File: config.mk
export PLATFORM = asap7
export DESIGN_NAME = wb_stage_buf
export DESIGN_NICKNAME = d
export VERILOG_FILES = /design/src/rtl/wb_stage_buf.sv
export SDC_FILE = /design/constraint.sdc
export NUM_CORES = 1
export LEC_CHECK = 0
export ABC_CLOCK_PERIOD_IN_PS = 310
export BUFFER_PORTS_ARGS = -buffer_cell BUFx2_ASAP7_75t_R
export CORE_MARGIN = 0.5
export CORE_UTILIZATION = 25
export CORNER = TC
export CTS_CLUSTER_DIAMETER = 50
export DETAILED_ROUTE_END_ITERATION = 8
export GPL_TIMING_DRIVEN = 0
export PLACE_DENSITY = 0.49
export SLEW_MARGIN = 20
export SYNTH_ARGS = -nofsm -noshare
export SYNTH_HDL_FRONTEND = slang
export SYNTH_SLANG_ARGS = --single-unit
File: constraint.sdc
# times in ps, capacitances in fF
create_clock -name clk -period 310 [get_ports clk]
set_input_delay 31 -clock clk [delete_from_list [all_inputs] [get_ports clk]]
set_output_delay 31 -clock clk [all_outputs]
set_load 5 [all_outputs]
File: src/rtl/wb_stage_buf.sv
// wb_stage_buf -- writeback-stage buffer between MEM and the GRF/CP0 write port.
//
// Payload crosses on a valid/ready handshake. DEPTH=1 is a plain register with
// a combinational ready path. DEPTH=2 is a skid buffer with a registered ready
// and FIFO order. Writeback controls are decoded from the head instruction.
// DATA_W must be at least 32, because the decode reads instr[31:0].
//
// Optional feature macro: WB_RETIRE_CNT_EN adds retire_cnt[CNT_W-1:0]. It counts
// consumed entries that do not carry an exception, wraps, and ignores flush.
//
// Ports:
//   clk, reset_n                  clock, asynchronous active-low reset
//   in_valid / in_ready           MEM-side handshake
//   in_pc..in_epc, in_exc         payload fields and the exception flag
//   flush                         drop all held entries and any same-cycle input
//   out_valid / out_ready         GRF/CP0-side handshake
//   out_pc..out_epc               head payload (holds its value while invalid)
//   out_we, out_waddr, out_wd_sel GRF write controls (wd_sel: 0 ao, 1 rd, 2 pc+8, 3 cp0)
//   out_cp0_we, out_cp0_addr      mtc0 write enable and register number
//   out_eret                      head is eret
module wb_stage_buf #(
  parameter int DATA_W = 32,
  parameter int DEPTH  = 2,
  parameter int CNT_W  = 32
) (
  input  logic              clk,
  input  logic              reset_n,
  input  logic              in_valid,
  output logic              in_ready,
  input  logic [DATA_W-1:0] in_pc,
  input  logic [DATA_W-1:0] in_instr,
  input  logic [DATA_W-1:0] in_rd,
  input  logic [DATA_W-1:0] in_ao,
  input  logic [DATA_W-1:0] in_out,
  input  logic [DATA_W-1:0] in_epc,
  input  logic              in_exc,
  input  logic              flush,
  output logic              out_valid,
  input  logic              out_ready,
  output logic [DATA_W-1:0] out_pc,
  output logic [DATA_W-1:0] out_instr,
  output logic [DATA_W-1:0] out_rd,
  output logic [DATA_W-1:0] out_ao,
  output logic [DATA_W-1:0] out_out,
  output logic [DATA_W-1:0] out_epc,
  output logic              out_we,
  output logic [4:0]        out_waddr,
  output logic [2:0]        out_wd_sel,
  output logic              out_cp0_we,
  output logic [4:0]        out_cp0_addr,
  output logic              out_eret
`ifdef WB_RETIRE_CNT_EN
  ,
  output logic [CNT_W-1:0]  retire_cnt
`endif
);

  typedef struct packed {
    logic [DATA_W-1:0] pc;
    logic [DATA_W-1:0] instr;
    logic [DATA_W-1:0] rd;
    logic [DATA_W-1:0] ao;
    logic [DATA_W-1:0] out;
    logic [DATA_W-1:0] epc;
    logic              exc;
  } entry_t;

  entry_t in_ent;
  entry_t head_p0;
  entry_t tail_p1;
  logic   vld_p0, vld_p1;
  logic   vld_p0_nxt, vld_p1_nxt;
  logic   rdy_q, rdy_nxt;
  logic   acc, pop;
  logic   ld_head_in, ld_head_tail, ld_tail_in;

  assign in_ent = '{pc: in_pc, instr: in_instr, rd: in_rd, ao: in_ao,
                    out: in_out, epc: in_epc, exc: in_exc};

  // rdy_q is 0 in reset and during the first edge after release. For DEPTH=2
  // it is the whole ready. For DEPTH=1 it only qualifies the combinational path.
  if (DEPTH == 1) begin : g_depth1
    assign in_ready = rdy_q & (~vld_p0 | out_ready);
  end else begin : g_depth2
    assign in_ready = rdy_q;
  end

  assign out_valid = vld_p0;
  assign acc       = in_valid & in_ready & ~flush;
  assign pop       = vld_p0 & out_ready & ~flush;

  // Occupancy and steering. While full, in_ready is 0, so a pop from a full
  // buffer never coincides with an accept.
  always_comb begin
    vld_p0_nxt   = vld_p0;
    vld_p1_nxt   = vld_p1;
    ld_head_in   = 1'b0;
    ld_head_tail = 1'b0;
    ld_tail_in   = 1'b0;
    if (flush) begin
      vld_p0_nxt = 1'b0;
      vld_p1_nxt = 1'b0;
    end else if (pop && vld_p1) begin
      ld_head_tail = 1'b1;
      vld_p1_nxt   = 1'b0;
    end else if (pop) begin
      if (acc) ld_head_in = 1'b1;
      else     vld_p0_nxt = 1'b0;
    end else if (acc) begin
      if (!vld_p0) begin
        ld_head_in = 1'b1;
        vld_p0_nxt = 1'b1;
      end else if (DEPTH > 1) begin
        ld_tail_in = 1'b1;
        vld_p1_nxt = 1'b1;
      end
    end
    rdy_nxt = (DEPTH == 1) ? 1'b1 : ~(vld_p0_nxt & vld_p1_nxt);
  end

  // ---- stage p0: head entry, control ----
  // Payload is reset as well, so the outputs read zero after reset.
  always_ff @(posedge clk or negedge reset_n) begin
    if (!reset_n) begin
      vld_p0  <= 1'b0;
      vld_p1  <= 1'b0;
      rdy_q   <= 1'b0;
      head_p0 <= '0;
    end else begin
      vld_p0 <= vld_p0_nxt;
      vld_p1 <= vld_p1_nxt;
      rdy_q  <= rdy_nxt;
      if (ld_head_in)        head_p0 <= in_ent;
      else if (ld_head_tail) head_p0 <= tail_p1;
    end
  end

  // ---- stage p1: skid entry ----
  always_ff @(posedge clk or negedge reset_n) begin
    if (!reset_n) begin
      tail_p1 <= '0;
    end else if (ld_tail_in) begin
      tail_p1 <= in_ent;
    end
  end

  assign out_pc    = head_p0.pc;
  assign out_instr = head_p0.instr;
  assign out_rd    = head_p0.rd;
  assign out_ao    = head_p0.ao;
  assign out_out   = head_p0.out;
  assign out_epc   = head_p0.epc;

  logic [5:0] op, funct;
  logic [4:0] rs, rt, rdf;
  logic [4:0] dec_waddr;
  logic [2:0] dec_sel;
  logic       dec_cp0;

  assign op    = head_p0.instr[31:26];
  assign rs    = head_p0.instr[25:21];
  assign rt    = head_p0.instr[20:16];
  assign rdf   = head_p0.instr[15:11];
  assign funct = head_p0.instr[5:0];

  always_comb begin
    dec_waddr = 5'd0;
    dec_sel   = 3'd0;
    dec_cp0   = 1'b0;
    case (op)
      6'h00: begin
        case (funct)
          // jr, mthi, mtlo, mult, multu, div, divu have no GRF destination
          6'h08, 6'h11, 6'h13, 6'h18, 6'h19, 6'h1a, 6'h1b: dec_waddr = 5'd0;
          default:                                         dec_waddr = rdf;
        endcase
        if (funct == 6'h09) dec_sel = 3'd2;
      end
      6'h03: begin
        dec_waddr = 5'd31;
        dec_sel   = 3'd2;
      end
      6'h20, 6'h21, 6'h23, 6'h24, 6'h25: begin
        dec_waddr = rt;
        dec_sel   = 3'd1;
      end
      6'h08, 6'h09, 6'h0a, 6'h0b, 6'h0c, 6'h0d, 6'h0e, 6'h0f: dec_waddr = rt;
      6'h10: begin
        if (rs == 5'd0) begin
          dec_waddr = rt;
          dec_sel   = 3'd3;
        end else if (rs == 5'd4) begin
          dec_cp0 = 1'b1;
        end
      end
      default: ;
    endcase
  end

  assign out_waddr    = dec_waddr;
  assign out_wd_sel   = dec_sel;
  assign out_cp0_addr = rdf;
  assign out_we       = vld_p0 & ~head_p0.exc & (dec_waddr != 5'd0);
  // mtc0 never has a GRF destination, so the zero-destination gate can only
  // apply to the GRF write. Applying it here would block every mtc0.
  assign out_cp0_we   = vld_p0 & ~head_p0.exc & dec_cp0;
  assign out_eret     = vld_p0 & (head_p0.instr[31:0] == 32'h4200_0018);

`ifdef WB_RETIRE_CNT_EN
  always_ff @(posedge clk or negedge reset_n) begin
    if (!reset_n) begin
      retire_cnt <= '0;
    end else if (pop && !head_p0.exc) begin
      retire_cnt <= retire_cnt + CNT_W'(1);
    end
  end
`endif

endmodule

==> parameters.txt, run 1 <==
Parameter                              Value

Clocking
  CTS tree    done
  CTS sink count    about 390
  Clock-pin transition on the worst setup and hold timing paths    between 20 and 30 ps
  Clock root buffer master    BUFx8_ASAP7_75t_R
  Maximum root-to-sink buffer count    3
  Number of buffers added by the clock tree synthesis step    25
  Worst-skew pair later-pin latency    between 100 and 150 ps
  Number of H-tree levels    1

Placed design
  Post-detailed-placement cell area    around 330 um2
  Number of placed instances with taps included    3,018
  DP Wirelength    ~5.3 mm
  Number of I/O port buffers    406
  RD Place Congestion    roughly 0.54

Finish
  Non-Filler Instances    3,835
  Synthesis-to-layout area growth    50.7%
  Share of final-layout standard cells stronger than drive strength 1    52.8%
  Final std cell area, no fill    415 um2
  Post-layout nets    between 3,000 and 4,000
  Core Util, Final    a little under two fifths
  Fillers    5,446
  Number of inserted diodes    0

Pwr
  Power per cell area    approximately 11,000 nW/um2
  Leak Pwr    310 nW
  Largest vdd supply drop    roughly 4700 uV
  Final Total Pwr    about 4.7 mW

Floorplanning
  Core outline area    between 1000 and 1500 um2
  Die extent in y    about 34 um
  Chip width    between 30 and 40 um
  Ports    roughly 410
  Die outline area    between 1000 and 1500 um2
  Starting utilization of the core area    about a quarter
  Rows    about 120

Yosys
  Top post-synthesis cells by area    DFFASRHQNx1_ASAP7_75t_R, AO221x1_ASAP7_75t_R, BUFx2_ASAP7_75t_R, AO21x1_ASAP7_75t_R, AND2x2_ASAP7_75t_R
  Cell types with the highest counts after synthesis    INVx1_ASAP7_75t_R, DFFASRHQNx1_ASAP7_75t_R, BUFx2_ASAP7_75t_R
  Cells after synthesis    1,912
  Portion of synthesized cell area occupied by the leading cell type    53.6%
  Proportion of synthesized flip-flops having asynchronous set or reset    100%
  Average instance area after synthesis    between 0.1 and 0.15 um2
  Part of the Yosys area used for sequential elements    53.6%
  Area of the mapped netlist    around 280 um2
  Main flop type after synthesis    DFFASRHQNx1_ASAP7_75t_R
  Top cell type by total area after synthesis    DFFASRHQNx1_ASAP7_75t_R
  #FFs+latches synth    389
  Synth warnings    1
  Cell with the most instances after synthesis    INVx1_ASAP7_75t_R
  Distinct cell type count after synthesis    25

Run status
  Status    complete, but fails checks
  Violated checks    negative setup slack

Timing
  Setup repair after global routing missed its margin    yes
  Count of endpoints failing hold in the final timing report    0
  Number of failing setup endpoints in the final timing report    about 110
  Worst-margin pin slew    189 ps
  Worst max-slew margin expressed relative to the limit    between 40% and 50%
  Highest clock rate    about 2.5 GHz
  Final critical delay including setup and external delays    402 ps
  Clock tree skew after final layout    ~15 ps
  Max-slew violation count    0
  Period utilization    130%
  Setup slack of the critical path after layout    -91.8 ps

Critical path
  Worst Setup Path Type    register to output pin
  Startpoint Class    register
  Worst reg2reg path depth    10
  CP max-delay cell    DFFASRHQNx1_ASAP7_75t_R
  Slack of the worst reg-to-reg path    -13 ps
  Worst EP required    between 200 and 300 ps
  Arrival time worst endpoint    between 300 and 400 ps
  Largest fanout on the critical path    5
  Peak per-stage delay on the critical path    about 73 ps
  Series of cell instances along the critical path    AND4x1 -> AND4x1 -> AO211x2 -> AO221x1 -> OA31x2 -> BUFx6f
  Critical Path Source    out_instr[22]
  Worst r2r dst    out_out[25]
  Endpoint type of the worst setup path    output pin
  Most repeated library cell on the critical path    AND4x1_ASAP7_75t_R
  Reg-to-reg critical path startpoint    out_valid

Global route
  Global router's overall resource usage    between 7 and 8%
  Largest net degree at the start of global routing    between 70 and 80
  Via count of the first global-routing pass    20,900
  Grt total ovfl    0
  First-pass GRT wire length    between 10 and 15 mm

Routing
  Amount of wire on M3 after detailed routing    3.85 mm
  Detailed router's first-iteration violation count    580
  M2 layer wirelength in the final routing    between 3 and 4 mm
  Routed M4 length    roughly 540 um
  Average routed wire per standard cell    ~2.1 um
  Number of design rule violations left after detail routing    0
  Number of nets still failing antenna checks after routing    0
  Detailed-routing iteration count for the pre-antenna-repair pass    4
  Detailed-route via count    22,900
  Final wirelength    ~8 mm
  Vias per std cell    a little under 6

Hold path
  Path class of the lowest-slack min-delay path    input port to register
  Instance count along the most critical hold path    5
  Terminating pin of the worst hold path    out_epc[4]
  Launch instance of the worst min-delay path    in_epc[4]

Job
  Max-Cap Viols    0
how the worst max path moves through the flow:
stage,end
6_report,out_we
5_1_grt,out_we
4_1_cts,out_we
3_5_place_dp,out_we
3_3_place_gp,out_epc[21]
2_1_floorplan,out_we
layer usage:
metal / part of all wire [%] / global-route usage (%) / vias to the layer above
M1: - / - / 8705
M2: 41 / 18.4 / 12700
M3: 49 / 16.1 / 1149
M4: 6.9 / 1.72 / 297
M5: 3.5 / 1.90 / 0
M6: 0 / 0 / 0
M7: 0 / 0 / -
area by class of cell:
type / instances / area, um2 / area share (%)
Sequential cell: 389 / 147 / 35.6
Timing Repair Buffer: 1191 / 96.4 / 23.2
Multi-Input combinational cell: 823 / 91.6 / 22.1
Buffer: 298 / 25.3 / 6.09
Inverter: 392 / 17.2 / 4.15
Tie cell: 390 / 17.1 / 4.11
Clock buffer: 34 / 9.14 / 2.20
Tap cell: 306 / 8.92 / 2.15
Clock inverter: 12 / 1.68 / 0.404
registers in the layout (all words and copies together), names as in the netlist:
name       flops
out_ao        32
head_p0        1
vld_p1         1
out_epc       32
out_instr     32
out_pc        32
tail_p1      193
out_rd        32
in_ready       1
out_valid      1
out_out       32
placed cells by master, fill, tap and decap left out, types with 23 or more instances in the layout:
cell	synthesis	layout
BUFx12f_ASAP7_75t_R	19	42
DFFASRHQNx1_ASAP7_75t_R	389	389
TIEHIx1_ASAP7_75t_R	1	389
INVx1_ASAP7_75t_R	391	389
NOR2x2_ASAP7_75t_R	0	117
NOR2x1_ASAP7_75t_R	195	78
AO221x1_ASAP7_75t_R	199	199
AO21x1_ASAP7_75t_R	198	198
AND2x2_ASAP7_75t_R	197	195
BUFx2_ASAP7_75t_R	282	1357
BUFx16f_ASAP7_75t_R	0	23
BUFx3_ASAP7_75t_R	3	58
power breakdown:
group | total [mW] | internal [mW] | leakage, nW | switching (mW)
clock | 1.23 | 0.643 | 15.9 | 0.590
sequential | 1.83 | 1.63 | 65.5 | 0.191
combinational | 1.66 | 0.828 | 229 | 0.832
total | 4.72 | 3.11 | 310 | 1.61
cells by family after synthesis:
family                 count (synthesis)  synth area share (%)
AO/OA/AOI/OAI                        401                  17.1
flip-flops                           389                  53.6
other                                  2                0.0318
AND/OR/NAND/NOR                      422                  13.5
buffers and inverters                698                  15.7
critical path: cells and delay by family (launching register included):
| family | cells | cell delay [ps] |
|---|---|---|
| compound gates | 3 | 98 |
| simple gates | 2 | 79 |
| flops | 1 | 73 |
| buf+inv | 1 | 20 |
repair_timing:
item,in CTS,in global routing
pin swaps,13,7
endpoints found under the setup margin,274,295
hold buffers,620,89
setup buffers,27,31
cloned,4,13
hold endpoints to repair,527,144
gates resized for setup,52,227
through the flow:
step           hold WS (ps)  TNS, ps  setup WS, ps
2_1_floorplan          9.84        0          1.06
3_3_place_gp           60.2  -187177          -524
3_5_place_dp           35.4    -2202         -31.2
4_1_cts               -20.9     -696          -104
5_1_grt               -1.56    -3072          -104
6_report               1.86    -1234         -91.8
Power figures use the tool's default switching activity.
==> run 2: changes to the inputs <==
==> constraint.sdc (replaced) <==
# times in ps, capacitances in fF
create_clock -name clk -period 310 [get_ports clk]
set_input_delay 15.5 -clock clk [delete_from_list [all_inputs] [get_ports clk]]
set_output_delay 15.5 -clock clk [all_outputs]
set_load 5 [all_outputs]
==> run 2 against run 1 <==
Effect of this change:
- the run still ends with negative setup slack unresolved
- clock-buffer cell count rose by 2
- worst setup slack gained 13 ps
- die area stayed put
- critical path type unchanged
- critical endpoint unchanged
- largest power group unchanged
==> parameters.txt, run 2 (synthesis gave the netlist of run 1 again) <==
Parameter                              Value

Critical path
  Slack of the worst reg-to-reg path    13 ps (+25 ps)
  Critical Path Source    out_instr[24]
  Series of cell instances along the critical path    AND4x1 -> AND4x1 -> AO211x2 -> AO221x1 -> OA31x2 -> BUFx6f
  Startpoint Class    register
  Arrival time worst endpoint    374 ps (+3 ps)
  Largest fanout on the critical path    5 (unchanged)
  Cell type group with the largest total delay on the critical path    compound AO/OA/AOI/OAI gates
  Worst Setup Path Type    register to output pin
  Endpoint type of the worst setup path    output pin
  Capturing instance or port of the critical path    out_we
  CP max-delay cell    DFFASRHQNx1_ASAP7_75t_R
  Most repeated library cell on the critical path    AND4x1_ASAP7_75t_R
  Sum of buffers and inverters on the critical path    1 (unchanged)
  Critical Path Stages    6 (unchanged)
  Reg-to-reg critical path startpoint    out_valid
  Worst EP required    295 ps (+15 ps)
  Worst r2r dst    tail_p1[189]
  Worst reg2reg path depth    6 (-4)
  Peak per-stage delay on the critical path    72 ps (about the same)

Routing
  Detailed-route via count    23,200 (+1.5%)
  Average routed wire per standard cell    1.96 um (-4.6%)
  Amount of wire on M3 after detailed routing    3.90 mm (+1.2%)
  Detailed-routing iteration count for the pre-antenna-repair pass    4 (unchanged)
  Routed M4 length    526 um (-2.8%)
  Final wirelength    7.72 mm (-1.9%)
  Number of nets still failing antenna checks after routing    0 (unchanged)
  Vias per std cell    5.89 (-1.3%)
  M2 layer wirelength in the final routing    3.03 mm (-5.4%)
  Detailed router's first-iteration violation count    541 (-6.7%)
  Number of design rule violations left after detail routing    0 (unchanged)

Finish
  Post-layout nets    3,818 (+3.0%)
  Core Util, Final    37.6% (-0.48 points)
  Top reg by flops    tail_p1
  Number of inserted diodes    0 (unchanged)
  Final std cell area, no fill    409 um2 (-1.3%)
  Leading cell types in the layout, fill and taps excluded    BUFx2_ASAP7_75t_R, INVx1_ASAP7_75t_R, DFFASRHQNx1_ASAP7_75t_R, TIEHIx1_ASAP7_75t_R, AO221x1_ASAP7_75t_R
  Non-Filler Instances    3,944 (+2.8%)
  Share of final-layout standard cells stronger than drive strength 1    50.9% (-1.9 points)
  Most common cell after layout, fill and taps aside    BUFx2_ASAP7_75t_R
  Fillers    5,534 (+1.6%)
  Largest register FFs    193 (unchanged)
  Sequential Area    147 um2 (unchanged)
  Area of the multi-input gates    84.9 um2 (-7.3%)
  Synthesis-to-layout area growth    48.8%

Clocking
  CTS sink count    389 (unchanged)
  Clock root buffer master    BUFx8_ASAP7_75t_R
  Clock-pin transition on the worst setup and hold timing paths    19 ps (-6 ps)
  Worst-skew pair later-pin latency    101 ps (-2 ps)
  Number of buffers added by the clock tree synthesis step    24 (-4.0%)
  Maximum root-to-sink buffer count    3 (unchanged)
  Number of H-tree levels    1 (unchanged)
  CTS tree    done

Pwr
  Largest vdd supply drop    4190 uV (-12%)
  Leak Pwr    296 nW (-4.4%)
  Final Total Pwr    4.61 mW (-2.2%)
  Power per cell area    11,300 nW/um2 (-1.0%)

Floorplanning
  Chip width    34.2 um (unchanged)
  Ports    408 (unchanged)
  Core outline area    1090 um2 (unchanged)
  Die outline area    1170 um2 (unchanged)
  Die extent in y    34.2 um (unchanged)
  Starting utilization of the core area    25.2% (unchanged)
  Rows    122 (unchanged)

Job
  Max-Cap Viols    0 (unchanged)

Run status
  Violated checks    negative setup slack
  Status    complete, but fails checks

Timing
  Clock tree skew after final layout    13.7 ps (-1.18 ps)
  Max-slew violation count    0 (unchanged)
  Count of endpoints failing hold in the final timing report    0 (unchanged)
  Setup repair after global routing missed its margin    yes
  Final critical delay including setup and external delays    389 ps (-12.8 ps)
  Worst max-slew margin expressed relative to the limit    47.6% (+6.8 points)
  Period utilization    125% (-4.1 points)
  Number of failing setup endpoints in the final timing report    9 (-92%)
  Worst-case hold slack    6.90 ps (+5.04 ps)
  Worst-margin pin slew    168 ps (-21.8 ps)
  Setup slack of the critical path after layout    -79.0 ps (+12.8 ps)
  Highest clock rate    2.57 GHz (+3.3%)
  Setup TNS    -456 ps (+778 ps)

Hold path
  Path class of the lowest-slack min-delay path    input port to asynchronous set/reset pin

Placed design
  Post-detailed-placement cell area    333 um2 (-0.13%)
  Post-Place Worst Slack    -17.3 ps (+13.9 ps)
  RD Place Congestion    0.547 (+0.72%)
  Number of placed instances with taps included    3,017 (-0.033%)
  DP Wirelength    5.29 mm (+0.27%)
  Number of I/O port buffers    406 (unchanged)

Global route
  Grt total ovfl    0 (unchanged)
  Via count of the first global-routing pass    21,000 (+0.26%)
  Largest net degree at the start of global routing    81 (+8.0%)
  First-pass GRT wire length    11.3 mm (-1.4%)
  Global router's overall resource usage    7.65% (-0.17 points)
## run 2: power by group
group,switching [mW],total [mW],internal [mW]
registers,0.165,1.80,1.63
logic,0.815,1.60,0.788
clock network,0.555,1.21,0.654
total,1.54,4.61,3.08
## run 2: worst reg2reg max path: cells and delay by family (launching register included)
family | cells | stage delay [ps]
buffers and inverters | 2 | 79
AO/OA/AOI/OAI | 1 | 16
flip-flops | 1 | 73
AND/OR/NAND/NOR | 3 | 106
## run 2: area by class of cell
class                           instances  area share [%]
Buffer                                302            6.42
Clock buffer                           36            2.33
Clock inverter                          8           0.160
Inverter                              392            4.19
Multi-Input combinational cell        823            20.7
Sequential cell                       389            36.0
Tap cell                              306            2.18
Tie cell                              390            4.17
Timing Repair Buffer                 1298            23.8
## run 2: worst min-delay path by stage
stage               startpoint  cells past startpoint  slack, ps          end
floorplan              reset_n                      0         -6   head_p0[0]
detailed placement     reset_n                      1         22  tail_p1[95]
global placement     in_out[2]                      2         45   out_out[2]
finish                 reset_n                      5          7  tail_p1[98]
global route          in_rd[1]                      6        0.8    out_rd[1]
CTS                   in_valid                      4        -42    out_valid
## run 2: metal layers
metal | share of wire (%) | global-route usage (%) | vias up
M7 | 0 | 0 | -
M3 | 51 | 16.1 | 1102
M1 | - | - | 8924
M5 | 3.5 | 1.87 | 0
M2 | 39 | 17.5 | 12900
M4 | 6.8 | 1.75 | 294
M6 | 0 | 0 | 0
## run 2: what timing repair did
item / CTS / global route
cloned: 0 / 1
setup buffers: 12 / 20
hold endpoints to repair: 565 / 246
setup endpoints to repair: 300 / 203
pin swaps: 14 / 10
resized for setup: 20 / 36
hold buffers: 615 / 239
==> run 3: changes to the inputs <==
--- a/config.mk
+++ b/config.mk
@@ -13,6 +13,7 @@
 export CTS_CLUSTER_DIAMETER = 50
 export DETAILED_ROUTE_END_ITERATION = 8
 export GPL_TIMING_DRIVEN = 0
+export MAX_ROUTING_LAYER = M5
 export PLACE_DENSITY = 0.49
 export SLEW_MARGIN = 20
 export SYNTH_ARGS = -nofsm -noshare
==> run 3 against run 2 <==
Effect of this change:
- the flow still finishes with violations (negative setup slack)
- flip-flop and latch count unchanged
- global-route usage increased by 2.3 points
- sequential share of layout area about the same
- register-to-register slack improved by 2 ps
- final cell count about the same
- critical path type unchanged
- critical endpoint unchanged
- largest cell class unchanged
- highest routed layer unchanged
==> parameters.txt, run 3 (synthesis gave the netlist of run 1 again) <==
Parameter                              Value

Routing
  M2 layer wirelength in the final routing    3.07 mm (+1.6%)
  Number of nets still failing antenna checks after routing    0 (unchanged)
  Average routed wire per standard cell    1.95 um (about the same)
  Number of design rule violations left after detail routing    0 (unchanged)
  Detailed router's first-iteration violation count    482 (-11%)
  Final wirelength    7.71 mm (about the same)
  Amount of wire on M3 after detailed routing    3.87 mm (-0.74%)
  Detailed-route via count    23,200 (-0.18%)
  Detailed-routing iteration count for the pre-antenna-repair pass    4 (unchanged)
  Vias per std cell    5.88 (-0.20%)
  Routed M4 length    475 um (-9.7%)

Timing
  Setup slack of the critical path after layout    -79.2 ps (-0.148 ps)
  Clock tree skew after final layout    13.3 ps (-0.318 ps)
  Worst-margin pin slew    165 ps (-2.73 ps)
  Worst-case hold slack    6.10 ps (-0.798 ps)
  Count of endpoints failing hold in the final timing report    0 (unchanged)
  Highest clock rate    2.57 GHz (about the same)
  Setup repair after global routing missed its margin    yes
  Final critical delay including setup and external delays    389 ps (+0.148 ps)
  Number of failing setup endpoints in the final timing report    9 (unchanged)
  Worst max-slew margin expressed relative to the limit    48.5% (+0.85 points)
  Max-slew violation count    0 (unchanged)
  Period utilization    126% (about the same)

Floorplanning
  Die extent in y    34.2 um (unchanged)
  Core outline area    1090 um2 (unchanged)
  Ports    408 (unchanged)
  Chip width    34.2 um (unchanged)
  Rows    122 (unchanged)
  Starting utilization of the core area    25.2% (unchanged)
  Die outline area    1170 um2 (unchanged)

Finish
  Non-Filler Instances    3,945 (+0.025%)
  Post-layout nets    3,819 (+0.026%)
  Top reg by flops    tail_p1
  Largest register FFs    193 (unchanged)
  Most common cell after layout, fill and taps aside    BUFx2_ASAP7_75t_R
  Leading cell types in the layout, fill and taps excluded    BUFx2_ASAP7_75t_R, INVx1_ASAP7_75t_R, DFFASRHQNx1_ASAP7_75t_R, TIEHIx1_ASAP7_75t_R, AO221x1_ASAP7_75t_R
  Synthesis-to-layout area growth    48.9% (about the same)
  Fillers    5,537 (+0.054%)
  Number of inserted diodes    0 (unchanged)
  Share of final-layout standard cells stronger than drive strength 1    50.9% (about the same)

Clocking
  Clock root buffer master    BUFx8_ASAP7_75t_R
  Worst-skew pair later-pin latency    101 ps (about the same)
  Maximum root-to-sink buffer count    3 (unchanged)
  Clock-pin transition on the worst setup and hold timing paths    19 ps (about the same)
  Number of buffers added by the clock tree synthesis step    24 (unchanged)
  CTS sink count    389 (unchanged)
  CTS tree    done
  Number of H-tree levels    1 (unchanged)

Pwr
  Clock share of power    26.2% (about the same)
  Relative contribution of combinational cells to total power    34.8% (about the same)
  Part of the power in registers    39.0% (about the same)
  Reported net switching power    1.53 mW (about the same)
  Power per cell area    11,300 nW/um2 (about the same)
  Leak Pwr    296 nW (about the same)
  Internal power summed over all cells    3.08 mW (about the same)
  Largest vdd supply drop    4180 uV (-0.29%)
  Net switching fraction of the power    33.3% (about the same)

Critical path
  Endpoint type of the worst setup path    output pin
  Most repeated library cell on the critical path    AND4x1_ASAP7_75t_R
  Sum of buffers and inverters on the critical path    1 (unchanged)
  Worst EP required    295 ps (about the same)
  Cell type group with the largest total delay on the critical path    compound AO/OA/AOI/OAI gates
  Arrival time worst endpoint    374 ps (about the same)
  Series of cell instances along the critical path    AND4x1 -> AND4x1 -> AO211x2 -> AO221x1 -> OA31x2 -> BUFx6f
  Startpoint Class    register
  Reg-to-reg critical path startpoint    out_valid
  Critical Path Source    out_instr[24]
  CP max-delay cell    DFFASRHQNx1_ASAP7_75t_R
  Worst Setup Path Type    register to output pin
  Largest fanout on the critical path    5 (unchanged)
  Peak per-stage delay on the critical path    72 ps (about the same)

Hold path
  Path class of the lowest-slack min-delay path    input port to asynchronous set/reset pin

Placed design
  RD Place Congestion    0.596 (+9.0%)
  Number of placed instances with taps included    3,017 (unchanged)
  Number of I/O port buffers    406 (unchanged)
  DP Wirelength    5.29 mm (unchanged)

Run status
  Violated checks    negative setup slack
  Status    complete, but fails checks

Global route
  First-pass GRT wire length    11.3 mm (about the same)
  Global router's overall resource usage    9.96% (+2.3 points)
  Grt total ovfl    0 (unchanged)
  Via count of the first global-routing pass    20,900 (-0.086%)
  Largest net degree at the start of global routing    81 (unchanged)

Job
  Max-Cap Viols    0 (unchanged)
## run 3: area by class of cell
cell class | instances | area [um2] | area share [%]
multi-input cells | 823 | 84.9 | 20.7
flip-flops and latches | 389 | 147 | 36.0
well taps | 306 | 8.92 | 2.18
inverters | 392 | 17.2 | 4.19
clock buffers | 36 | 9.55 | 2.33
clock inverters | 8 | 0.656 | 0.160
repair buffers | 1299 | 97.6 | 23.8
tie cells | 390 | 17.1 | 4.17
plain buffers | 302 | 26.2 | 6.40
## run 3: power by group through the flow
| stage | clock, mW | sequential [mW] | combinational [mW] |
|---|---|---|---|
| after CTS | 1.23 | 1.80 | 1.54 |
| after global placement | 0 | 1.85 | 1.37 |
| after global routing | 1.28 | 1.82 | 1.68 |
| final | 1.21 | 1.80 | 1.60 |
| after detailed placement | 0 | 1.83 | 1.38 |
| after floorplan | 0 | 1.80 | 1.03 |
## run 3: metrics by stage
step                total power [mW]  area [um2]  util [%]  setup slack (ps)  TNS [ps]
finish                          4.61         410      37.6             -79.2      -457
floorplan                       2.84         292         -              14.5         0
CTS                             4.57         389      35.7             -91.4      -521
global placement                3.21         331      30.3              -523   -179204
detailed placement              3.21         333      30.5             -17.3     -1654
global route                    4.78         410      37.6             -91.1      -570
## run 3: final timing paths
kind	depth (start not counted)	to	slack (ps)
worst max-delay path	6	out_we	-79
worst min-delay path	5	tail_p1[98]	6
worst max register to register	6	tail_p1[189]	14
worst min register to register	2	out_instr[13]	66
max in group asynchronous	8	out_epc[10]	15
min in group clk	6	tail_p1[126]	7
## run 3: timing repair
action / in CTS / in global routing
resized for setup: 20 / 34
setup buffers: 12 / 20
setup endpoints to repair: 301 / 203
endpoints found under the hold margin: 565 / 246
hold buffers: 615 / 240
gates cloned: 0 / 1
pin swaps: 14 / 10
## run 3: per-layer routing
| metal | GRT usage (%) | share of wire [%] | up-vias |
|---|---|---|---|
| M1 | - | - | 8926 |
| M2 | 17.6 | 40 | 12900 |
| M3 | 16.1 | 50 | 1064 |
| M4 | 1.66 | 6.2 | 310 |
| M5 | 1.95 | 3.8 | 0 |
| M6 | - | 0 | 0 |
| M7 | - | 0 | - |
## run 3: worst reg2reg max path, stage delays in order, from the launching register on
cell,delay (ps)
DFFASRHQNx1_ASAP7_75t_R,73
NOR2x1_ASAP7_75t_R,23
AND4x2_ASAP7_75t_R,52
BUFx3_ASAP7_75t_R,38
BUFx2_ASAP7_75t_R,41
AND2x2_ASAP7_75t_R,31
AO21x1_ASAP7_75t_R,16
